### src/rtl/dmem_uart_pkg.sv
// Shared definitions for the data-memory UART bridge: MMIO map, STATUS layout, TX FSM states.
package dmem_uart_pkg;

   // Upper 16 bytes of the 10-bit data address space belong to the UART
   localparam logic [9:0] MMIO_BASE  = 10'h3F0;
   localparam int         TXDATA_OFS = 'h0;
   localparam int         STATUS_OFS = 'h4;

   // Word indices inside the MMIO window (address bits [3:2])
   localparam logic [1:0] TXDATA_WORD = 2'(TXDATA_OFS >> 2);
   localparam logic [1:0] STATUS_WORD = 2'(STATUS_OFS >> 2);

   // STATUS register bit positions
   localparam int ST_FULL    = 0;
   localparam int ST_EMPTY   = 1;
   localparam int ST_BUSY    = 2;
   localparam int ST_OVF     = 3;
   localparam int ST_CNT_LSB = 4;
   localparam int ST_CNT_MSB = 7;

   typedef enum logic [2:0] {
      IDLE   = 3'd0,
      START  = 3'd1,
      DATA   = 3'd2,
      PARITY = 3'd3,
      STOP   = 3'd4
   } uart_state_t;

endpackage

### src/rtl/dmem_uart_bridge_sync_fifo.sv
// Small synchronous FIFO feeding the UART transmitter.
// A push while full is dropped even if a pop happens in the same cycle.
module sync_fifo #(
   parameter int DEPTH = 8,
   parameter int WIDTH = 8
) (
   input  logic                       CLK,
   input  logic                       RSTn,
   input  logic                       push,
   input  logic                       pop,
   input  logic [WIDTH-1:0]           din,
   output logic [WIDTH-1:0]           dout,
   output logic                       full,
   output logic                       empty,
   output logic [$clog2(DEPTH):0]     count
);

   localparam int PTR_W = $clog2(DEPTH);
   localparam int CNT_W = PTR_W + 1;

   logic [WIDTH-1:0] r_mem [DEPTH];
   logic [PTR_W-1:0] r_wrPtr;
   logic [PTR_W-1:0] r_rdPtr;
   logic [CNT_W-1:0] r_count;
   logic             w_doPush;
   logic             w_doPop;

   assign full     = (r_count == CNT_W'(DEPTH));
   assign empty    = (r_count == '0);
   assign count    = r_count;
   assign dout     = r_mem[r_rdPtr];
   assign w_doPush = push & ~full;
   assign w_doPop  = pop & ~empty;

   // Pointer and occupancy bookkeeping; pointers wrap naturally modulo DEPTH
   always_ff @(posedge CLK) begin
      if (!RSTn) begin
         r_wrPtr <= '0;
         r_rdPtr <= '0;
         r_count <= '0;
      end else begin
         if (w_doPush) r_wrPtr <= r_wrPtr + 1'b1;
         if (w_doPop)  r_rdPtr <= r_rdPtr + 1'b1;
         case ({w_doPush, w_doPop})
            2'b10:   r_count <= r_count + 1'b1;
            2'b01:   r_count <= r_count - 1'b1;
            default: r_count <= r_count;
         endcase
      end
   end

   // Storage array; contents need no reset because the pointers define validity
   always_ff @(posedge CLK) begin
      if (w_doPush) r_mem[r_wrPtr] <= din;
   end

endmodule

### src/rtl/dmem_uart_bridge.sv
// Data-memory bus bridge: passes RAM traffic through and maps a UART TX at 0x3F0-0x3FF.
// Optional even-parity bit is enabled by defining DMEM_UART_PARITY_EN.
module dmem_uart_bridge
   import dmem_uart_pkg::*;
#(
   parameter int ADDR_W       = 10,
   parameter int DATA_W       = 32,
   parameter int FIFO_DEPTH   = 8,
   parameter int CLKS_PER_BIT = 16
) (
   input  logic              CLK,
   input  logic              RSTn,
   input  logic              MemWrite,
   input  logic              MemRead,
   input  logic [ADDR_W-1:0] address_DMEM,
   input  logic [DATA_W-1:0] write_data,
   output logic [DATA_W-1:0] read_data,
   output logic              ram_MemWrite,
   output logic              ram_MemRead,
   input  logic [DATA_W-1:0] ram_read_data,
   output logic              uart_tx
);

   localparam int                CNT_W     = $clog2(FIFO_DEPTH) + 1;
   localparam int                BAUD_W    = $clog2(CLKS_PER_BIT);
   localparam logic [BAUD_W-1:0] BAUD_LAST = BAUD_W'(CLKS_PER_BIT - 1);

   logic              w_mmioSel;
   logic [1:0]        w_regIdx;
   logic              w_txPush;
   logic              w_statusWr;
   logic              w_fifoFull;
   logic              w_fifoEmpty;
   logic [CNT_W-1:0]  w_fifoCount;
   logic [7:0]        w_fifoDout;
   logic              w_fifoPop;
   logic              w_baudEnd;
   logic              w_busy;
   logic [DATA_W-1:0] w_mmioData;
   logic              w_unused;

   uart_state_t       r_state;
   logic [BAUD_W-1:0] r_baudCnt;
   logic [2:0]        r_bitCnt;
   logic [7:0]        r_shift;
   logic              r_tx;
   logic              r_overflow;

   assign w_mmioSel    = (address_DMEM[9:4] == MMIO_BASE[9:4]);
   assign w_regIdx     = address_DMEM[3:2];
   assign ram_MemWrite = MemWrite & ~w_mmioSel;
   assign ram_MemRead  = MemRead & ~w_mmioSel;
   assign w_txPush     = MemWrite & w_mmioSel & (w_regIdx == TXDATA_WORD);
   assign w_statusWr   = MemWrite & w_mmioSel & (w_regIdx == STATUS_WORD);
   assign w_baudEnd    = (r_baudCnt == BAUD_LAST);
   assign w_busy       = (r_state != IDLE);
   assign w_fifoPop    = ~w_fifoEmpty & ((r_state == IDLE) | ((r_state == STOP) & w_baudEnd));
   assign uart_tx      = r_tx;
   assign w_unused     = ^{address_DMEM[1:0], write_data[DATA_W-1:8], MemRead};

   sync_fifo #(
      .DEPTH (FIFO_DEPTH),
      .WIDTH (8)
   ) u_txFifo (
      .CLK   (CLK),
      .RSTn  (RSTn),
      .push  (w_txPush),
      .pop   (w_fifoPop),
      .din   (write_data[7:0]),
      .dout  (w_fifoDout),
      .full  (w_fifoFull),
      .empty (w_fifoEmpty),
      .count (w_fifoCount)
   );

   // MMIO register read mux; only STATUS returns non-zero data
   always_comb begin
      w_mmioData = '0;
      if (w_regIdx == STATUS_WORD) begin
         w_mmioData[ST_FULL]                = w_fifoFull;
         w_mmioData[ST_EMPTY]               = w_fifoEmpty;
         w_mmioData[ST_BUSY]                = w_busy;
         w_mmioData[ST_OVF]                 = r_overflow;
         w_mmioData[ST_CNT_MSB:ST_CNT_LSB]  = 4'(w_fifoCount);
      end
   end

   assign read_data = w_mmioSel ? w_mmioData : ram_read_data;

   // Sticky overflow flag: set by a dropped push, cleared by any STATUS write
   always_ff @(posedge CLK) begin
      if (!RSTn) begin
         r_overflow <= 1'b0;
      end else if (w_txPush && w_fifoFull) begin
         r_overflow <= 1'b1;
      end else if (w_statusWr) begin
         r_overflow <= 1'b0;
      end
   end

   // Transmit FSM: each start/data/parity/stop slot lasts CLKS_PER_BIT cycles
   always_ff @(posedge CLK) begin
      if (!RSTn) begin
         r_state   <= IDLE;
         r_baudCnt <= '0;
         r_bitCnt  <= '0;
         r_shift   <= '0;
         r_tx      <= 1'b1;
      end else begin
         case (r_state)
            IDLE: begin
               r_baudCnt <= '0;
               r_bitCnt  <= '0;
               r_tx      <= 1'b1;
               if (!w_fifoEmpty) begin
                  r_shift <= w_fifoDout;
                  r_state <= START;
                  r_tx    <= 1'b0;
               end
            end
            START: begin
               if (w_baudEnd) begin
                  r_baudCnt <= '0;
                  r_bitCnt  <= '0;
                  r_state   <= DATA;
                  r_tx      <= r_shift[0];
               end else begin
                  r_baudCnt <= r_baudCnt + 1'b1;
               end
            end
            DATA: begin
               if (w_baudEnd) begin
                  r_baudCnt <= '0;
                  if (r_bitCnt == 3'd7) begin
                     r_bitCnt <= '0;
`ifdef DMEM_UART_PARITY_EN
                     r_state  <= PARITY;
                     r_tx     <= ^r_shift;
`else
                     r_state  <= STOP;
                     r_tx     <= 1'b1;
`endif
                  end else begin
                     r_bitCnt <= r_bitCnt + 3'd1;
                     r_tx     <= r_shift[r_bitCnt + 3'd1];
                  end
               end else begin
                  r_baudCnt <= r_baudCnt + 1'b1;
               end
            end
`ifdef DMEM_UART_PARITY_EN
            PARITY: begin
               if (w_baudEnd) begin
                  r_baudCnt <= '0;
                  r_state   <= STOP;
                  r_tx      <= 1'b1;
               end else begin
                  r_baudCnt <= r_baudCnt + 1'b1;
               end
            end
`endif
            STOP: begin
               if (w_baudEnd) begin
                  r_baudCnt <= '0;
                  if (!w_fifoEmpty) begin
                     r_shift <= w_fifoDout;
                     r_state <= START;
                     r_tx    <= 1'b0;
                  end else begin
                     r_state <= IDLE;
                     r_tx    <= 1'b1;
                  end
               end else begin
                  r_baudCnt <= r_baudCnt + 1'b1;
               end
            end
            default: begin
               r_state   <= IDLE;
               r_baudCnt <= '0;
               r_bitCnt  <= '0;
               r_tx      <= 1'b1;
            end
         endcase
      end
   end

endmodule
### config.mk
export PLATFORM = ihp-sg13g2
export DESIGN_NAME = dmem_uart_bridge
export DESIGN_NICKNAME = d
export VERILOG_FILES = /design/src/rtl/dmem_uart_pkg.sv /design/src/rtl/dmem_uart_bridge_sync_fifo.sv /design/src/rtl/dmem_uart_bridge.sv
export SDC_FILE = /design/constraint.sdc
export NUM_CORES = 1
export LEC_CHECK = 0
export BUFFER_PORTS_ARGS = -buffer_cell sg13g2_buf_2
export CORE_MARGIN = 25
export CORE_UTILIZATION = 50
export CTS_CLUSTER_DIAMETER = 30
export DETAILED_ROUTE_END_ITERATION = 16
export PLACE_DENSITY = 0.87
export SKIP_CTS_REPAIR_TIMING = 1
export SYNTH_ARGS = -nofsm -noshare
export SYNTH_HDL_FRONTEND = slang
export SYNTH_SLANG_ARGS = --single-unit
export TNS_END_PERCENT = 5
### constraint.sdc
create_clock -name CLK -period 1.4 [get_ports CLK]
set_input_delay 0.21 -clock CLK [delete_from_list [all_inputs] [get_ports CLK]]
set_output_delay 0.21 -clock CLK [all_outputs]
set_load 0.02 [all_outputs]
### ihp-sg13g2_excerpts/config.mk
# Some lines of ihp-sg13g2/config.mk
# A value set with ?= is a default, which the design's own settings replace.
export DONT_USE_CELLS += \
sg13g2_lgcp_1 \
sg13g2_sighold \
sg13g2_slgcp_1 \
sg13g2_dfrbp_2
export IO_PLACER_V ?= Metal2
export IO_PLACER_H ?= Metal3
export CORE_MARGIN ?= 17.5
export PLACE_DENSITY ?= 0.65
export MIN_ROUTING_LAYER    ?= Metal2
export MAX_ROUTING_LAYER    ?= Metal5
### ihp-sg13g2_excerpts/tech.lef
# Some lines of ihp-sg13g2/lef/sg13g2_tech.lef
LAYER Metal2
  TYPE ROUTING ;
  DIRECTION VERTICAL ;
  PITCH 0.48 ;
  WIDTH 0.20 ;
END Metal2
LAYER Metal3
  TYPE ROUTING ;
  DIRECTION HORIZONTAL ;
  PITCH 0.42 ;
  WIDTH 0.20 ;
END Metal3
LAYER Metal4
  TYPE ROUTING ;
  DIRECTION VERTICAL ;
  PITCH 0.48 ;
  WIDTH 0.20 ;
END Metal4
LAYER Metal5
  TYPE ROUTING ;
  DIRECTION HORIZONTAL ;
  PITCH 0.42 ;
  WIDTH 0.20 ;
END Metal5
# Some lines of ihp-sg13g2/lef/sg13g2_stdcell.lef
SITE CoreSite
  CLASS CORE ;
  SIZE 0.48 BY 3.78 ;
END CoreSite
### ihp-sg13g2_excerpts/setRC.tcl
# Some lines of ihp-sg13g2/setRC.tcl
# Resistance in kohm and capacitance in pF, per um of wire. Final timing uses extracted values instead.
set_layer_rc -layer Metal2 -resistance 2.53519E-03 -capacitance 1.69121E-04
set_layer_rc -layer Metal3 -resistance 1.54329E-03 -capacitance 1.82832E-04
set_layer_rc -layer Metal4 -resistance 6.31424E-04 -capacitance 1.66454E-04
set_layer_rc -layer Metal5 -resistance 6.84051E-04 -capacitance 8.57431E-05
set_wire_rc -signal -resistance 2.07259E-03 -capacitance 1.73072E-04
set_wire_rc -clock -resistance 2.48603E-03 -capacitance 1.44812E-04
### ihp-sg13g2_excerpts/cells.lib
/* Parts of the Liberty data used for synthesis and timing (excerpt, values as in the source).
   Cells: for some kinds of gate, the type with the most total area after synthesis of the first
   run. Some cells of the worst setup path after synthesis of the first run are included. Some of
   that path's arcs have their delay table, in full. Of an arc's conditions, only those that set its
   delay on the path are kept. Further tables are examples, with their first few index points only.
   Everything else is left out. */
/* ihp-sg13g2/lib/sg13g2_stdcell_typ_1p20V_25C.lib */
library (sg13g2_stdcell_typ_1p20V_25C) {
  delay_model : table_lookup;
  capacitive_load_unit (1,pf);
  leakage_power_unit : "1pW";
  time_unit : "1ns";
  voltage_unit : "1V";
  nom_temperature : 25;
  nom_voltage : 1.2;
  operating_conditions (sg13g2_stdcell_typ_1p20V_25C) {
    process : 1;
    temperature : 25;
    voltage : 1.2;
  }
  power_lut_template (POWER_7x7ds1) {
    variable_1 : input_transition_time;
    variable_2 : total_output_net_capacitance;
  }
  lu_table_template (TIMING_DELAY_7x7ds1) {
    variable_1 : input_net_transition;
    variable_2 : total_output_net_capacitance;
  }
  power_lut_template (passive_POWER_7x1ds1) {
    variable_1 : input_transition_time;
  }
  cell (sg13g2_and2_1) {
    area : 9.072;
    cell_leakage_power : 137.61;
    pin (X) {
      direction : "output";
      function : "(A*B)";
    }
    pin (A) {
      direction : "input";
      capacitance : 0.00254256;
    }
    pin (B) {
      direction : "input";
      capacitance : 0.00253612;
    }
  }
  cell (sg13g2_and4_2) {
    area : 16.3296;
    pin (X) {
      direction : "output";
      function : "(A*B*C*D)";
      timing () {
        related_pin : "D";
        timing_sense : positive_unate;
        timing_type : combinational;
        cell_rise (TIMING_DELAY_7x7ds1) {
          index_1 ("0.0186, 0.0966, 0.174, 0.3294, 0.6408, 1.263, 2.5074");
          index_2 ("0.001, 0.0468, 0.078, 0.1296, 0.216, 0.36, 0.6");
          values ( \
            "0.16799, 0.266941, 0.314442, 0.387928, 0.509749, 0.708489, 1.0411", \
            "0.1966, 0.295924, 0.343739, 0.417784, 0.538429, 0.738523, 1.07079", \
            "0.218312, 0.318436, 0.366087, 0.440165, 0.56105, 0.760889, 1.09361", \
            "0.252832, 0.35552, 0.403629, 0.478143, 0.599036, 0.798832, 1.13134", \
            "0.306838, 0.415002, 0.4644, 0.538597, 0.659594, 0.859599, 1.19227", \
            "0.383453, 0.502926, 0.553567, 0.629666, 0.751062, 0.950741, 1.28347", \
            "0.485595, 0.62629, 0.683185, 0.76286, 0.88849, 1.08699, 1.41888" \
          );
        }
      }
    }
    pin (A) {
      direction : "input";
      capacitance : 0.00237367;
    }
    pin (B) {
      direction : "input";
      capacitance : 0.00249258;
    }
    pin (C) {
      direction : "input";
      capacitance : 0.00249039;
    }
    pin (D) {
      direction : "input";
      capacitance : 0.0024971;
    }
  }
  cell (sg13g2_buf_1) {
    area : 7.2576;
    cell_leakage_power : 110.317;
    pin (X) {
      direction : "output";
      function : "A";
      timing () {
        related_pin : "A";
        timing_sense : positive_unate;
        timing_type : combinational;
        cell_rise (TIMING_DELAY_7x7ds1) {
          index_1 ("0.0186, 0.0966, 0.174, 0.3294, 0.6408, 1.263, 2.5074");
          index_2 ("0.001, 0.0234, 0.039, 0.0648, 0.108, 0.18, 0.3");
          values ( \
            "0.0497009, 0.115315, 0.158891, 0.230819, 0.350969, 0.551218, 0.884669", \
            "0.0829743, 0.149228, 0.192875, 0.26469, 0.385024, 0.585176, 0.91895", \
            "0.103788, 0.170779, 0.214343, 0.286279, 0.406452, 0.606907, 0.940268", \
            "0.132908, 0.202704, 0.246186, 0.317797, 0.437829, 0.63809, 0.971759", \
            "0.172056, 0.249008, 0.292117, 0.363637, 0.483223, 0.683356, 1.01661", \
            "0.224761, 0.315172, 0.358203, 0.429152, 0.5489, 0.747993, 1.08054", \
            "0.295565, 0.406667, 0.45348, 0.525325, 0.64542, 0.845755, 1.1786" \
          );
        }
      }
    }
    pin (A) {
      direction : "input";
      capacitance : 0.00226339;
    }
  }
  cell (sg13g2_dfrbpq_1) {
    area : 48.9888;
    cell_leakage_power : 510.516;
    pin (Q) {
      direction : "output";
      function : "IQ";
    }
    pin (CLK) {
      direction : "input";
      capacitance : 0.00276968;
      internal_power () {
        rise_power (passive_POWER_7x1ds1) {
          index_1 ("0.0186, 0.0966, 0.174");
          values ( \
            "0.0110468, 0.0106605, 0.0106869" \
          );
        }
      }
    }
    pin (D) {
      direction : "input";
      capacitance : 0.00141962;
    }
    pin (RESET_B) {
      direction : "input";
      capacitance : 0.00508666;
    }
    ff (IQ,IQN) {
      clear : "RESET_B'";
      clocked_on : "CLK";
      next_state : "D";
    }
  }
  cell (sg13g2_mux2_1) {
    area : 18.144;
    cell_leakage_power : 246.339;
    pin (X) {
      direction : "output";
      function : "(!S*A0)+(S*A1)";
      timing () {
        related_pin : "S";
        timing_sense : negative_unate;
        timing_type : combinational;
        when : "(A0 * !A1)";
        cell_fall (TIMING_DELAY_7x7ds1) {
          index_1 ("0.0186, 0.0966, 0.174, 0.3294, 0.6408, 1.263, 2.5074");
          index_2 ("0.001, 0.0234, 0.039, 0.0648, 0.108, 0.18, 0.3");
          values ( \
            "0.138607, 0.204684, 0.240811, 0.299048, 0.395457, 0.555442, 0.821987", \
            "0.171992, 0.237997, 0.274246, 0.332492, 0.428918, 0.58914, 0.855724", \
            "0.193266, 0.259153, 0.295551, 0.353757, 0.450214, 0.610351, 0.876965", \
            "0.223782, 0.289763, 0.326061, 0.384371, 0.480781, 0.640974, 0.90745", \
            "0.268417, 0.334422, 0.370815, 0.429111, 0.525507, 0.685743, 0.952196", \
            "0.330238, 0.396961, 0.433315, 0.491585, 0.588106, 0.748273, 1.01484", \
            "0.412935, 0.481315, 0.517845, 0.576458, 0.672935, 0.833431, 1.0999" \
          );
        }
      }
      internal_power () {
        related_pin : "S";
        rise_power (POWER_7x7ds1) {
          index_1 ("0.0186, 0.0966, 0.174");
          index_2 ("0.001, 0.0234");
          values ( \
            "0.00907677, 0.00945737", \
            "0.00898543, 0.00934673", \
            "0.00895423, 0.00924473" \
          );
        }
      }
    }
    pin (A0) {
      direction : "input";
      capacitance : 0.00278055;
    }
    pin (A1) {
      direction : "input";
      capacitance : 0.00288461;
    }
    pin (S) {
      direction : "input";
      capacitance : 0.00505031;
    }
  }
  cell (sg13g2_nor2_1) {
    area : 7.2576;
    cell_leakage_power : 82.9235;
    pin (Y) {
      direction : "output";
      function : "!(A+B)";
    }
    pin (A) {
      direction : "input";
      capacitance : 0.00304068;
    }
    pin (B) {
      direction : "input";
      capacitance : 0.00291906;
    }
  }
}
### Yosys cells after proc, flatten, opt, wreduce, memory -nomap -nowiden

Memories as Yosys holds them, arrays and structs flattened. A register that Yosys moved wholly into a read port is not among the register bits.
Index checks and enable logic that the tools add are counted.

| operators by class | value |
|---|---|
| add/sub/neg operators | 6 |
| $lt $le $gt $ge | 1 |
| equal/unequal tests | 15 |
| muxes and demuxes | 31 |
| bitwise gates (word level) | 16 |
| reductions and logical operators | 14 |

Operators with widths:

| operator | number |
|---|---|
| $mux W32 | 1 |
| $mux W3 | 10 |
| $mux W8 | 3 |
| $pmux W8 S2 | 1 |
| $pmux W3 S4 | 1 |
| $mux W1 | 11 |
| $ne A2 B2 Y1 const B | 5 |
| $add A3 B1 Y3 const B | 3 |
| $and A1 B1 Y1 | 9 |
| $pmux W3 S3 | 1 |
| $add A4 B1 Y4 const B | 2 |
| $eq A4 B4 Y1 const B | 2 |
| $pmux W4 S2 | 1 |
| $eq A3 B3 Y1 const B | 2 |
| $eq A6 B6 Y1 const B | 1 |
| $not A1 Y1 | 6 |
| $reduce_and A3 Y1 | 2 |
| $reduce_bool A2 Y1 | 3 |
| $reduce_or A3 Y1 | 2 |
| $reduce_and A5 Y1 | 1 |
| $eq A2 B1 Y1 const B | 2 |
| $logic_not A4 Y1 | 1 |
| $lt A3 B4 Y1 const B | 1 |
| $pmux W1 S4 | 1 |
| other kinds (11) | 11 |

| storage, ports and cells | value |
|---|---|
| bits in registers | 30 |
| RAM bits | 64 |
| input port bits | 78 |
| output and inout bits | 35 |
| word-level logic and storage cells | 93 |
| memories | 1 |

Memory list:

| memory | words | bits a word | read ports | clocked after memory_dff | wr ports | RTL line | text |
|---|---|---|---|---|---|---|---|
| u_txFifo.r_mem | 8 | 8 | 1 | 1 | 1 | dmem_uart_bridge_sync_fifo.sv:21 | `logic [WIDTH-1:0] r_mem [DEPTH];` |

### Depth between registers and ports, before layout

Gate-level depths: netlist of the first run.

| depth | value |
|---|---|
| depth in word-level cells | 7 |
| mapped depth | 9 |
| depth with buffers taken out | 5 |

### By module

A second synthesis of the first run with hierarchy kept.

| unflattened totals | value |
|---|---|
| cells, all modules | 428 |
| area total of the unflattened synthesis | 8,926.7 um^2 |

Modules (own cells, without submodules):

| module | instances | cells each | area each (um^2) | sequential area each (um^2) |
|---|---|---|---|---|
| sync_fifo | 1 | 241 | 6,462.9 | 3,772.1 |
| dmem_uart_bridge | 1 | 187 | 2,463.8 | 979.8 |

### Worst setup path before layout of the first run

No wires, ideal clock.

| timing path | value |
|---|---|
| path kind | input -> output |
| from | input port address_DMEM[5] |
| to | output port read_data[2] |
| data arrival time | 1.027 ns |
| data required time | 1.190 ns |
| setup slack | 0.163 ns |
| stages on the path | 5 |
| buffers on the path | 2 |
| path through | and4_2 -> and2_1 -> buf_1 -> buf_1 -> mux2_1 |

| between the ends | value |
|---|---|
| longest elaborated chain between the ends | 2 |

RTL lines:

| element | RTL line | text |
|---|---|---|
| start: declaration | dmem_uart_bridge.sv:15 | `input logic [ADDR_W-1:0] address_DMEM,` |
| $eq A6 B6 Y1 | dmem_uart_bridge.sv:49 | `assign w_mmioSel = (address_DMEM[9:4] == MMIO_BASE[9:4]);` |
| $mux W32 | dmem_uart_bridge.sv:88 | `assign read_data = w_mmioSel ? w_mmioData : ram_read_data;` |
| end: declaration | dmem_uart_bridge.sv:17 | `output logic [DATA_W-1:0] read_data,` |

Every way passes these cells.

### Final worst setup path of the first run

| timing path | value |
|---|---|
| from | register u_txFifo.r_count[2] (netlist: u_txFifo.count[2]) |
| to | memory u_txFifo.r_mem[3][6] |

| between the ends | value |
|---|---|
| longest elaborated chain between the ends | 5 |

RTL lines:

| element | RTL line | text |
|---|---|---|
| start: declaration | dmem_uart_bridge_sync_fifo.sv:24 | `logic [CNT_W-1:0] r_count;` |
| start signal: assignment | dmem_uart_bridge_sync_fifo.sv:45 | `2'b10: r_count <= r_count + 1'b1;` |
| start signal: assignment | dmem_uart_bridge_sync_fifo.sv:46 | `2'b01: r_count <= r_count - 1'b1;` |
| start signal: assignment | dmem_uart_bridge_sync_fifo.sv:47 | `default: r_count <= r_count;` |
| $eq A4 B4 Y1 | dmem_uart_bridge_sync_fifo.sv:28 | `assign full = (r_count == CNT_W'(DEPTH));` |
| $not A1 Y1 | dmem_uart_bridge_sync_fifo.sv:32 | `assign w_doPush = push & ~full;` |
| $and A1 B1 Y1 | dmem_uart_bridge_sync_fifo.sv:32 |  |
| $mux W1 | dmem_uart_bridge_sync_fifo.sv:54 | `if (w_doPush) r_mem[r_wrPtr] <= din;` |
| $mux W1 (implied by the code) | dmem_uart_bridge_sync_fifo.sv:54 |  |
| end: declaration | dmem_uart_bridge_sync_fifo.sv:21 |  |

Every way passes these cells.

### Use of the excerpt's cells after synthesis of the first run

Cells by type:

| library cell | number | area (um^2) |
|---|---|---|
| dfrbpq_1 | 97 | 4,751.9 |
| mux2_1 | 77 | 1,397.1 |
| nor2_1 | 44 | 319.3 |
| and2_1 | 33 | 299.4 |
| buf_1 | 29 | 210.5 |
| and4_2 | 1 | 16.3 |
| other types (30) | 180 | 2,311.4 |
| all cells | 461 | 9,305.9 |

### Worst setup path after synthesis of the first run, arc by arc

No wires, ideal clock.

| start of the path | value |
|---|---|
| path kind | input -> output |
| input arrival | 0.2100 ns |

Arcs:

| library cell | pins | edges | input slew (ns) | fanout | output load (pF) | arc delay (ns) | arrival at the output (ns) |
|---|---|---|---|---|---|---|---|
| and4_2 | D -> X | rise -> rise | 0.0000 | 4 | 0.0142 | 0.1897 | 0.3997 |
| and2_1 | B -> X | rise -> rise | 0.0638 | 1 | 0.0023 | 0.0928 | 0.4925 |
| buf_1 | A -> X | rise -> rise | 0.0253 | 7 | 0.0204 | 0.1094 | 0.6019 |
| buf_1 | A -> X | rise -> rise | 0.0918 | 10 | 0.0358 | 0.1819 | 0.7838 |
| mux2_1 | S -> X | rise -> fall | 0.1540 | 1 | 0.0200 | 0.2437 | 1.0274 |

| at the end point | value |
|---|---|
| data arrival time | 1.0274 ns |
| data required time | 1.1900 ns |
| setup slack | 0.1626 ns |

==> results of run 1 <==
power by group through the flow:
stage                     logic [mW]  registers, mW  clock network, mW
after detailed placement        1.19           4.17                  0
after floorplan                 1.00           4.10                  0
final                           1.24           4.13               1.60
after CTS                       1.20           4.13               1.63
after global placement          1.16           4.16                  0
after global routing            1.35           4.14               1.74
cell usage in the layout, fill, tap and decap left out, types with 3 or more instances in the layout:
master and n:
sg13g2_nand3_1 17, sg13g2_a221oi_1 3, sg13g2_nor3_1 12, sg13g2_nand2_1 10
sg13g2_nand2b_1 7, sg13g2_and4_1 3, sg13g2_buf_2 94, sg13g2_xor2_1 4
sg13g2_tiehi 97, sg13g2_nor2_1 44, sg13g2_mux2_1 77, sg13g2_and3_1 4
sg13g2_dfrbpq_1 95, sg13g2_a22oi_1 5, sg13g2_buf_1 23, sg13g2_nor2b_1 7
sg13g2_buf_8 18, sg13g2_mux4_1 17, sg13g2_xnor2_1 5, sg13g2_nand4_1 7
sg13g2_o21ai_1 18, sg13g2_and2_1 33, sg13g2_a21oi_1 8, sg13g2_buf_4 8
sg13g2_inv_1 32
area by class of cell:
class	instances	share of cell area
tie	97	0.06299
inverter	17	0.008279
clock buffer	17	0.03506
sequential	97	0.4255
clock inverter	15	0.007305
multi-input combinational	297	0.3563
timing repair buffer	126	0.1045
sequential cells by signal, indices dropped and copies added, names as in the netlist, named ones only:
register	count
u_txFifo.r_mem	64
r_shift	8
r_baudCnt	4
u_txFifo.count	4
r_bitCnt	3
r_state	3
u_txFifo.r_rdPtr	3
u_txFifo.r_wrPtr	3
r_overflow	1
uart_tx	1
worst max-delay path: stages (launching register included):
cell and delay (ns):
sg13g2_dfrbpq_1 0.19, sg13g2_nor3_2 0.06, sg13g2_buf_2 0.09, sg13g2_a21o_2 0.17
sg13g2_nor4_2 0.20, sg13g2_nand4_1 0.20, sg13g2_buf_4 0.17, sg13g2_mux2_1 0.17
worst min path at each step:
stage                    start    endpoint  slack, ns  cells past startpoint
4_1_cts        address_DMEM[2]  r_overflow       0.06                      2
3_3_place_gp        r_overflow  r_overflow       0.30                      2
5_1_grt        address_DMEM[2]  r_overflow       0.05                      2
2_1_floorplan       r_overflow  r_overflow       0.28                      2
3_5_place_dp        r_overflow  r_overflow       0.30                      2
6_report       address_DMEM[2]  r_overflow       0.08                      2
per-layer routing:
layer,global-route usage,vias to the layer above,share of wire
Metal3,0.09363,69,0.37
Metal2,0.1978,1745,0.61
Metal5,0,-,0
Metal1,-,1987,-
Metal4,0.0009115,0,0.021
cell families after synthesis:
logic type      share of synthesized area
flops                              0.5106
buf+inv                           0.06083
xor+xnor                          0.01404
other cells                     0.0007799
mux                                0.2197
simple gates                       0.1525
compound gates                    0.04151
==> results.md, run 1 <==
- The via count is 3801.
- Setup total negative slack on the finished layout was measured at 0 ns.
- The final worst setup slack is about 0.034 ns.
- The worst setup path is launched from a register.
- On the final layout, the worst clock skew is between 0.004 and 0.005 ns.
- The launching instance or port of the critical path is u_txFifo.count[2].
- The starting density of the core is 0.5178.
- For this run, the total global-route usage over all layers was measured as 0.07005.
- Cell internal power was estimated by the tool at between 5 and 6 mW.
- Of the total power, the clock network draws 0.230.
- The final weighted congestion of routability-driven global placement is 0.5015.
- The repair_antennas step left the layout with diodes totalling 0.
- The count of endpoints failing hold in the final timing report is 0.
- The worst register-to-register path begins at u_txFifo.count[2].
- The endpoint identified for the worst register-to-register timing path is u_txFifo.r_mem[3][6].
- The fraction of the cycle the final worst path needs is 0.9758.
- The gate count after technology mapping is 461.
- The total clock sinks is between 90 and 100.
- The path type of the worst setup path is reg2reg.
- The analysis attributes to net switching a power of around 1.5 mW.
- Final hold analysis gives a worst-case slack of between 0.07 and 0.08 ns.
- For the pin with the worst max-slew slack, the measured transition is between 0.2 and 0.3 ns.
- The end of the critical path is u_txFifo.r_mem[3][6].
- The switching part of the total is 0.2085.
- The detailed-routed wire length on Metal4 is roughly 380 µm.
- Row generation in the floorplan step produced 35 rows.
- The worst register-to-register path has a depth of 7.
- Max-cap violations in this run came to 0.
- The share of power burned in registers is 0.593.
- The share of cells above drive strength 1 is 0.1937.
- Entering global routing, the biggest net connects 17 pins.
- Before antenna repair, the detailed router went through 4 iterations.
- The cell area after technology mapping is 0.009306 mm².
- The path class of the tightest hold or removal check is in2reg.
- The post-detailed-placement cell area is ~0.011 mm².
- The finished layout cell area is around 0.011 mm².
- The share of synthesized area in the top cell type comes to 0.5106.
- At the worst endpoint, the required time is roughly 1.6 ns.
- The checks that failed: fanout limit.
- The final setup violation count is 0.
- The worst register-to-register path has a setup slack of roughly 0.034 ns.
- Measured along the x axis, the die boundary spans ~190 µm.
- CTS placed an instance of sg13g2_buf_4 at the clock tree root.
- A synthesized cell averages slightly above 20 µm².
- The total die area is 0.03475 mm².
- After detailed routing, the average wire length per cell comes to 26.77 µm.
- For this run the aggregate overflow at the end of global routing stands at 0.
- The detailed-route wire length is approximately 18000 µm.
- In the final routing, the length of wire on Metal2 measures 10930 µm.
- Subtracting the final worst setup slack from the clock period gives ~1.4 ns.
- Yosys instantiated no cell more often than sg13g2_dfrbpq_1.
- The pre-CTS setup slack is -0.01676 ns.
- The wire length of the first global-routing pass is 27630 µm.
- The HPWL after detailed placement is roughly 14000 µm.
- In this run, the number of DRC markers left after iteration 0 of detailed routing was 244.
- From synthesis to final layout, the design area changed by 20.10%.
- In the final layout, flip-flops and latches occupy about 0.0048 mm².
- Clock-pin slew was measured on the worst setup and hold paths at roughly 0.040 ns.
- The max-fanout violation count is 1.
- STA classifies the critical path endpoint as a register.
- The number of antenna violations at the first check in global routing is 0.
- For this design the top-level I/O count stands at between 100 and 150.
- The per-cell via count in the routed design is 5.707.
- TritonCTS built the clock tree.
- The area of combinational cells with multiple inputs is 0.003983 mm².
- The number of warnings printed during yosys synthesis is 1.
- The highest clock rate is 0.7320 GHz.
- Data on the critical path arrives at its endpoint at between 1.5 and 2 ns.
- The maximum ir drop on the vdd rail is around 0.0056 V.
- The worst pin sits at a relative slew slack of 0.8889.
- Setup repair after global routing could not meet its margin everywhere.
- After detailed routing, the number of remaining DRC violations is 0.
- The number of standard cells in the layout, taps in and fillers out is approximately 670.
- The ratio of total power to cell area is around 620 mW/mm².
- The portion of the post-synthesis area used by sequential elements is 0.5106.
- Clock latency on the worst-skew pair, taken at its later pin, is 0.34 ns.
- The vertical die dimension is approximately 190 µm.
- By count the netlist is led by 97 x sg13g2_dfrbpq_1, 77 x sg13g2_mux2_1, 44 x sg13g2_nor2_1.
- Yosys attributes the largest share of cell area to sg13g2_dfrbpq_1 51%, sg13g2_mux2_1 15%, sg13g2_mux4_1 7.0%, sg13g2_nor2_1 3.4%, sg13g2_and2_1 3.2%.
- The most used flip-flop cell after synthesis is sg13g2_dfrbpq_1.
- The highest net fanout along the worst path is 8.
- The count of input and output buffers is 86.
- The synthesis-stage register bit count is slightly below 100.
- The netlist uses 36 different library cells.
- Once placement completed, the tool counted placed cells totaling about 630.
- The max-slew violation count came to 0.
- The well-tap cell count is 0.
- The via count of the first global-routing pass came to 3934.
- After filler insertion, the fill cell instance count of the layout stands at roughly 860.
- The longest clock path from root to sink contains 2 buffers.
- Counting the buffers created by CTS gives 17.
- The analysis attributes to cell leakage a power of 494.5 nW.
- Once layout is complete, the utilization of the core stands at 0.6219.
- The placeable core area is approximately 0.018 mm².
- Of the total power, combinational logic draws 0.178.
- At the end of the flow, the number of nets in the layout was between 700 and 800.
- sg13g2_dfrbpq_1 takes more of the synthesized area than any other cell.
- The H-tree was split into 4 levels.
- The run finished, with violations left.
- Overall power consumption after layout is estimated at between 6 and 7 mW.
- Once detail routing completed, the nets flagged for antenna violations numbered 0.
- The Metal3 wirelength from detailed routing is about 6500 µm.
(Power assumes the default switching activity.)
==> inputs of run 2 (changes only) <==
--- a/config.mk
+++ b/config.mk
@@ -10,7 +10,8 @@
 export CORE_UTILIZATION = 50
 export CTS_CLUSTER_DIAMETER = 30
 export DETAILED_ROUTE_END_ITERATION = 16
-export PLACE_DENSITY = 0.87
+export PLACE_DENSITY = 0.75
+export RECOVER_POWER = 100
 export SKIP_CTS_REPAIR_TIMING = 1
 export SYNTH_ARGS = -nofsm -noshare
 export SYNTH_HDL_FRONTEND = slang
==> run 2 against run 1 <==
Compared with the run above:
- the flow still finishes with violations (fanout limit)
- sequential power barely moved
- total power rose by 0.87%
- final cell count rose by 1.1%
- worst hold slack got worse by 0.0043 ns
==> results.md, run 2 (synthesis results as in run 1) <==
- Setup repair after global routing could not meet its margin everywhere.
- The max-slew headroom at the worst pin is 0.8747 (-0.01416).
- The placeable core area was 0.01797 mm² (unchanged).
- The endpoint type of the worst setup path is a register.
- The minimum clock period after layout is 1.353 ns (-0.01312 ns).
- The fraction of the cycle the final worst path needs is 0.9664 (-0.009369).
- The top cell types in the final layout, fill and taps aside, are 97 x sg13g2_tiehi, 95 x sg13g2_dfrbpq_1, 93 x sg13g2_buf_2, 77 x sg13g2_mux2_1, 44 x sg13g2_nor2_1.
- The ratio of total power to cell area came to 626.7 mW/mm² (+0.51%).
- The highest net fanout along the worst path is 5 (-3).
- From synthesis to final layout, the design area changed by 20.53%.
- The library cell used most frequently in the layout, excluding fill and tap cells, is sg13g2_tiehi.
- The transition at the pin with the smallest max-transition slack came to 0.3141 ns (+0.03551 ns).
- The critical path's slowest cell is sg13g2_a221oi_1.
- The final routed wire length divided by cell count is 24.67 µm (-7.8%).
- In this run the clock root is driven by a sg13g2_buf_4.
- The run finished, with violations left.
- The clock-pin transition on the worst setup and hold timing paths is 0.04 ns (about the same).
- The leakage power figure came to 490.0 nW (-0.91%).
- The final hold slack is 0.07214 ns (-0.004263 ns).
- The count of fill cells added during filler insertion came to 866 (+0.23%).
- The number of ports placed on the die boundary is 113 (unchanged).
- The accumulated negative setup slack was 0 ns (unchanged).
- The checks that failed: fanout limit.
- The maximum buffer depth of the clock tree is 2 (unchanged).
- The well-tap cell count was 0 (unchanged).
- The max-fanout violation count is 1 (unchanged).
- The via count of the first global-routing pass is 3821 (-2.9%).
- The clock tree from TritonCTS is done.
- The register with the most flip-flops in the final layout is u_txFifo.r_mem.
- The reg-to-reg setup timing slack is 0.05 ns (about the same).
- The internal power summed over all cells was 5.578 mW (+1.1%).
- The count of endpoints failing hold in the final timing report was 0 (unchanged).
- The number of maximum-capacitance constraint violations is 0 (unchanged).
- The number of nets still failing antenna checks after routing came to 0 (unchanged).
- The total clock sinks is 97 (unchanged).
- The layout net count came to 738 (+0.96%).
- The data required time of the critical path is 1.61 ns (about the same).
- The highest clock rate is 0.7391 GHz (+0.97%).
- The count of input and output buffers is 86 (unchanged).
- The worst hold path terminates at r_overflow.
- The reported net switching power came to 1.451 mW (-0.14%).
- The number of H-tree levels was 4 (unchanged).
- The final weighted congestion of routability-driven global placement is 0.4852 (-3.3%).
- The per-cell via count in the routed design is 5.483 (-3.9%).
- The number of cells on the worst reg-to-reg path is 8 (+1).
- The proportion of power drawn by the clock network was 0.228 (-0.002).
- The share of cells above drive strength 1 is 0.1902 (-0.003501).
- The final setup violation count came to 0 (unchanged).
- The detailed-routing iteration count for the pre-antenna-repair pass came to 4 (unchanged).
- The maximum clock skew at final layout is 0.002907 ns (-0.001227 ns).
- The path type of the worst setup path is reg2reg.
- The worst register-to-register path ends at u_txFifo.count[2].
- The signal on the critical path passes through nor3_2 -> buf_8 -> buf_1 -> buf_1 -> a21oi_2 -> a221oi_1 -> a22oi_1 -> mux2_1.
- The vertical die dimension is 186.4 µm (unchanged).
- The number of DRC markers in iteration 0 is 187 (-23%).
- The overflow left after global routing was 0 (unchanged).
- The arrival time at the worst endpoint is 1.57 ns (about the same).
- The source of the worst hold timing path is address_DMEM[2].
- The largest registers in the layout are u_txFifo.r_mem: 64 flops, r_shift: 8 flops.
- The number of rows in the core area was 35 (unchanged).
- The max-slew violation count is 0 (unchanged).
- The number of inserted diodes was 0 (unchanged).
- The HPWL after detailed placement came to 12850 µm (-5.7%).
- The total die area is 0.03475 mm² (unchanged).
- The start of the worst register-to-register path is u_txFifo.count[0].
- The width of the die came to 186.4 µm (unchanged).
- The wire length of the first global-routing pass came to 25550 µm (-7.5%).
- The starting density of the core is 0.5178 (unchanged).
- The number of standard cells in the layout, taps in and fillers out is 673 (+1.1%).
- The part of the total power dissipated in combinational logic is 0.185 (+0.007).
- The number of placed instances with taps included is 633 (+0.32%).
- The cell occurring most often along the worst timing path is sg13g2_buf_1.
- The kind of start point of the critical path is a register.
- The detailed-route wire length came to 16610 µm (-6.8%).
- The post-route total power is 7.030 mW (+0.87%).
- The delay of the slowest cell on the worst path is 0.25 ns (+0.05 ns).
- The maximum ir drop on the vdd rail is 0.006282 V (+13%).
- The switching part of the total is 0.2064 (-0.002085).
- The number of instances on the worst hold path was 2 (unchanged).
- The share of power burned in registers is 0.587 (-0.006).
- The largest net degree at the start of global routing is 17 (unchanged).
- The clock latency on the worst-skew pair is 0.33 ns (about the same).
- The number of flip-flops in the largest register is 64 (unchanged).
- The DRC violation count after routing was 0 (unchanged).
- The global router's overall resource usage is 0.06510 (-0.004944).
- The number of CTS-inserted buffers came to 17 (unchanged).
- The worst hold path belongs to the class in2reg.
- The via count is 3690 (-2.9%).
- The number of antenna violations at the first check in global routing is 0 (unchanged).
==> run 2: per-stage QoR <==
step | utilization | worst slack [ns] | cell area [µm²]
after floorplan | - | 0.1626 | 10000
after global placement | 0.5929 | 0.03994 | 10660
after detailed placement | 0.5929 | 0.0006199 | 10660
after CTS | 0.6193 | -0.05085 | 11130
after global routing | 0.6241 | -0.02616 | 11220
final | 0.6241 | 0.04706 | 11220
==> run 2: how the worst max path moves through the flow <==
stage | from | endpoint | slack (ns)
2_1_floorplan | address_DMEM[5] | read_data[2] | 0.16
3_3_place_gp | address_DMEM[5] | u_txFifo.r_mem[5][4] | 0.04
3_5_place_dp | address_DMEM[5] | read_data[30] | 0.0006
4_1_cts | u_txFifo.count[0] | read_data[1] | -0.05
5_1_grt | u_txFifo.count[2] | read_data[1] | -0.03
6_report | u_txFifo.count[0] | u_txFifo.count[2] | 0.05
==> run 2: area by class of cell <==
class / count / area, µm² / area share
timing repair buffer: 133 / 1208 / 0.1077
clock buffer: 17 / 391.9 / 0.03494
sequential: 97 / 4756 / 0.4240
inverter: 17 / 92.53 / 0.008250
multi-input combinational: 297 / 3983 / 0.3551
tie: 97 / 704.0 / 0.06276
clock inverter: 15 / 81.65 / 0.007279
==> run 2: power by group through the flow <==
stage                     logic [mW]  clock network (mW)  registers (mW)
after detailed placement        1.19                   0            4.17
after global placement          1.17                   0            4.16
after CTS                       1.20                1.63            4.12
final                           1.30                1.60            4.13
after floorplan                 1.00                   0            4.10
after global routing            1.43                1.75            4.14
==> run 2: critical path, delay by kind of cell, from the launching register on <==
family	cells	cell delay [ns]
simple gates	1	0.13
compound gates	3	0.48
buf+inv	3	0.27
mux	1	0.16
flops	1	0.19
==> run 2: routing by layer <==
layer | track usage | wire (µm) | vias to the layer above
Metal1 | - | - | 2000
Metal2 | 0.1805 | 10060 | 1631
Metal3 | 0.08918 | 6205 | 59
Metal4 | 0.001432 | 340 | 0
Metal5 | 0 | 0 | -
==> inputs of run 3 (changes only) <==
--- a/config.mk
+++ b/config.mk
@@ -10,8 +10,8 @@
 export CORE_UTILIZATION = 50
 export CTS_CLUSTER_DIAMETER = 30
 export DETAILED_ROUTE_END_ITERATION = 16
+export MAX_ROUTING_LAYER = Metal4
 export PLACE_DENSITY = 0.75
-export RECOVER_POWER = 100
 export SKIP_CTS_REPAIR_TIMING = 1
 export SYNTH_ARGS = -nofsm -noshare
 export SYNTH_HDL_FRONTEND = slang
==> run 3 against run 2 <==
Compared with the run above:
- the run still ends with fanout limit unresolved
- register-to-register slack is essentially flat
- worst hold slack better by 0.0041 ns
- clock skew hardly changed
- first-iteration DRC count down 3.2%
- flip-flop and latch count unchanged
- critical path depth stayed put
- total power about the same
- final area barely moved
- fmax is 0.26% lower
- clock power barely moved
- sequential share of layout area barely moved
- combinational power hardly changed
- largest power group unchanged
- highest routed layer unchanged
==> results.md, run 3 (synthesis results as in run 1) <==
- The most numerous cell type found on the critical path is sg13g2_buf_1.
- The register with the highest flop count is u_txFifo.r_mem.
- The detailed-route wire length is 16640 µm (+0.21%).
- The part of the total power dissipated in combinational logic came to 0.186 (about the same).
- The well-tap cell count is 0 (unchanged).
- The number of nets still failing antenna checks after routing came to 0 (unchanged).
- The count of input and output buffers is 86 (unchanged).
- The final reports fail on fanout limit.
- The count of fill cells added during filler insertion is 865 (-0.12%).
- The share of power burned in registers is 0.587 (about the same).
- The signal on the critical path passes through nor3_2 -> buf_8 -> buf_1 -> buf_1 -> a21oi_2 -> a221oi_1 -> a22oi_1 -> mux2_1.
- The max-slew violation count is 0 (unchanged).
- The final worst setup slack is 0.04358 ns (-0.003485 ns).
- The placeable core area is 0.01797 mm² (unchanged).
- The growth of design area from synthesis to finish is 20.55% (about the same).
- Setup repair after global routing could not meet its margin everywhere.
- The number of inserted diodes is 0 (unchanged).
- The slowest stage of the critical path is the sg13g2_a221oi_1 cell.
- The clock-pin transition on the worst setup and hold timing paths was 0.04 ns (about the same).
- The number of flip-flops in the largest register is 64 (unchanged).
- The maximum ir drop on the vdd rail came to 0.006283 V (about the same).
- The final setup violation count is 0 (unchanged).
- The post-route core utilization is 0.6242 (about the same).
- The clock tree from TritonCTS is done.
- The overflow left after global routing is 0 (unchanged).
- The layout net count is 738 (unchanged).
- The number of DRC markers in iteration 0 is 181 (-3.2%).
- The fraction of the cycle the final worst path needs is 0.9689 (+0.002490).
- The largest net degree at the start of global routing came to 17 (unchanged).
- The number of maximum-capacitance constraint violations is 0 (unchanged).
- The top cell types in the final layout, fill and taps aside, are 97 x sg13g2_tiehi, 95 x sg13g2_dfrbpq_1, 94 x sg13g2_buf_2, 77 x sg13g2_mux2_1, 44 x sg13g2_nor2_1.
- The number of CTS-inserted buffers is 17 (unchanged).
- The arrival time at the worst endpoint was 1.57 ns (about the same).
- The number of rows in the core area came to 35 (unchanged).
- The maximum buffer depth of the clock tree was 2 (unchanged).
- The HPWL after detailed placement is 12850 µm (unchanged).
- The data required time of the critical path was 1.61 ns (about the same).
- The starting density of the core came to 0.5178 (unchanged).
- The total die area came to 0.03475 mm² (unchanged).
- Leaving out fill and tap cells, the most frequent cell in the layout is sg13g2_tiehi.
- The pre-CTS setup slack is 0.0006199 ns (unchanged).
- The number of H-tree levels was 4 (unchanged).
- The number of cells on the worst reg-to-reg path is 8 (unchanged).
- The clock tree root buffer cell is sg13g2_buf_4.
- The number of ports placed on the die boundary was 113 (unchanged).
- The leakage power figure came to 490.1 nW (about the same).
- The delay of the slowest cell on the worst path is 0.26 ns (about the same).
- The run finished, with violations left.
- The worst setup path is launched from a register.
- The ratio of total power to cell area was 626.9 mW/mm² (about the same).
- The final routed wire length divided by cell count is 24.73 µm (+0.21%).
- The minimum clock period after layout was 1.356 ns (+0.003485 ns).
- The max-slew headroom at the worst pin is 0.8748 (about the same).
- The detailed-routing iteration count for the pre-antenna-repair pass is 4 (unchanged).
- The internal power summed over all cells is 5.580 mW (about the same).
- The critical path in this run is classified as reg2reg.
- The count of endpoints failing hold in the final timing report is 0 (unchanged).
- The width of the die is 186.4 µm (unchanged).
- The vertical die dimension was 186.4 µm (unchanged).
- The via count is 3703 (+0.35%).
- The number of instances on the worst hold path came to 2 (unchanged).
- In the final layout, the registers with the most flip-flops are u_txFifo.r_mem: 64 flops, r_shift: 8 flops.
- The via count of the first global-routing pass is 3841 (+0.52%).
- The highest net fanout along the worst path is 5 (unchanged).
- The clock latency on the worst-skew pair is 0.33 ns (about the same).
- The endpoint type of the worst setup path is a register.
- The global router's overall resource usage is 0.09014 (+0.02504).
- The final weighted congestion of routability-driven global placement was 0.5980 (+23%).
- The max-fanout violation count is 1 (unchanged).
- The DRC violation count after routing is 0 (unchanged).
- The per-cell via count in the routed design is 5.502 (+0.35%).
- In this run the worst hold path is classified as in2reg.
- The maximum clock skew at final layout is 0.003262 ns (+0.0003549 ns).
- The transition at the pin with the smallest max-transition slack was 0.3138 ns (-0.0002365 ns).
- The number of antenna violations at the first check in global routing was 0 (unchanged).
- The share of cells above drive strength 1 was 0.1917 (+0.001486).
- The switching part of the total is 0.2064 (about the same).
- The reported net switching power is 1.452 mW (about the same).
- The wire length of the first global-routing pass is 25550 µm (about the same).
- The highest clock rate was 0.7372 GHz (-0.26%).
- The final hold slack was 0.07628 ns (+0.004132 ns).
- The total clock sinks was 97 (unchanged).
- The proportion of power drawn by the clock network came to 0.227 (about the same).
- The reg-to-reg setup timing slack was 0.04 ns (about the same).
-- run 3: cell count changes in the layout (fill, tap and decap cells not counted) --
cell	delta
sg13g2_buf_1	-1
sg13g2_buf_2	+1
-- run 3: power groups by stage --
stage	clock (mW)	combinational, mW	sequential (mW)
after CTS	1.63	1.20	4.12
after floorplan	0	1.00	4.10
after detailed placement	0	1.19	4.17
final	1.60	1.31	4.13
after global routing	1.75	1.43	4.14
after global placement	0	1.17	4.16
-- run 3: path summary, 6_finish.rpt --
check,endpoint,startpoint
worst max-delay path,u_txFifo.count[2],u_txFifo.count[0]
worst min-delay path,r_overflow,address_DMEM[2]
worst max register to register,u_txFifo.count[2],u_txFifo.count[0]
worst min register to register,r_shift[5],r_shift[5]
-- run 3: through the flow --
step,setup TNS [ns],area [µm²],total power [mW],cells
global route,-0.09208,11220,7.319,673
CTS,-0.05085,11130,6.955,665
finish,0,11220,7.032,673
floorplan,0,10000,5.105,557
global placement,0,10660,5.323,633
detailed placement,0,10660,5.360,633
-- run 3: routing by layer --
layer | global-route usage | up-vias | wire [µm]
Metal3 | 0.08928 | 69 | 6237
Metal5 | - | - | 0
Metal4 | 0.001432 | 0 | 398
Metal2 | 0.1799 | 1629 | 10010
Metal1 | - | 2005 | -
-- run 3: worst max-delay path, delay by kind of cell (launching register included) --
family / cells / cell delay [ns]
buffers and inverters: 3 / 0.27
AND/OR/NAND/NOR: 1 / 0.13
multiplexers: 1 / 0.16
AO/OA/AOI/OAI: 3 / 0.49
flip-flops: 1 / 0.19
-- run 3: final cells by class --
type / instances / area (µm²) / share of cell area
tie cells: 97 / 704.0 / 0.06275
multi-input cells: 297 / 3983 / 0.3550
flip-flops and latches: 97 / 4756 / 0.4239
inverters: 17 / 92.53 / 0.008248
clock buffers: 17 / 391.9 / 0.03493
repair buffers: 133 / 1210 / 0.1079
clock inverters: 15 / 81.65 / 0.007278
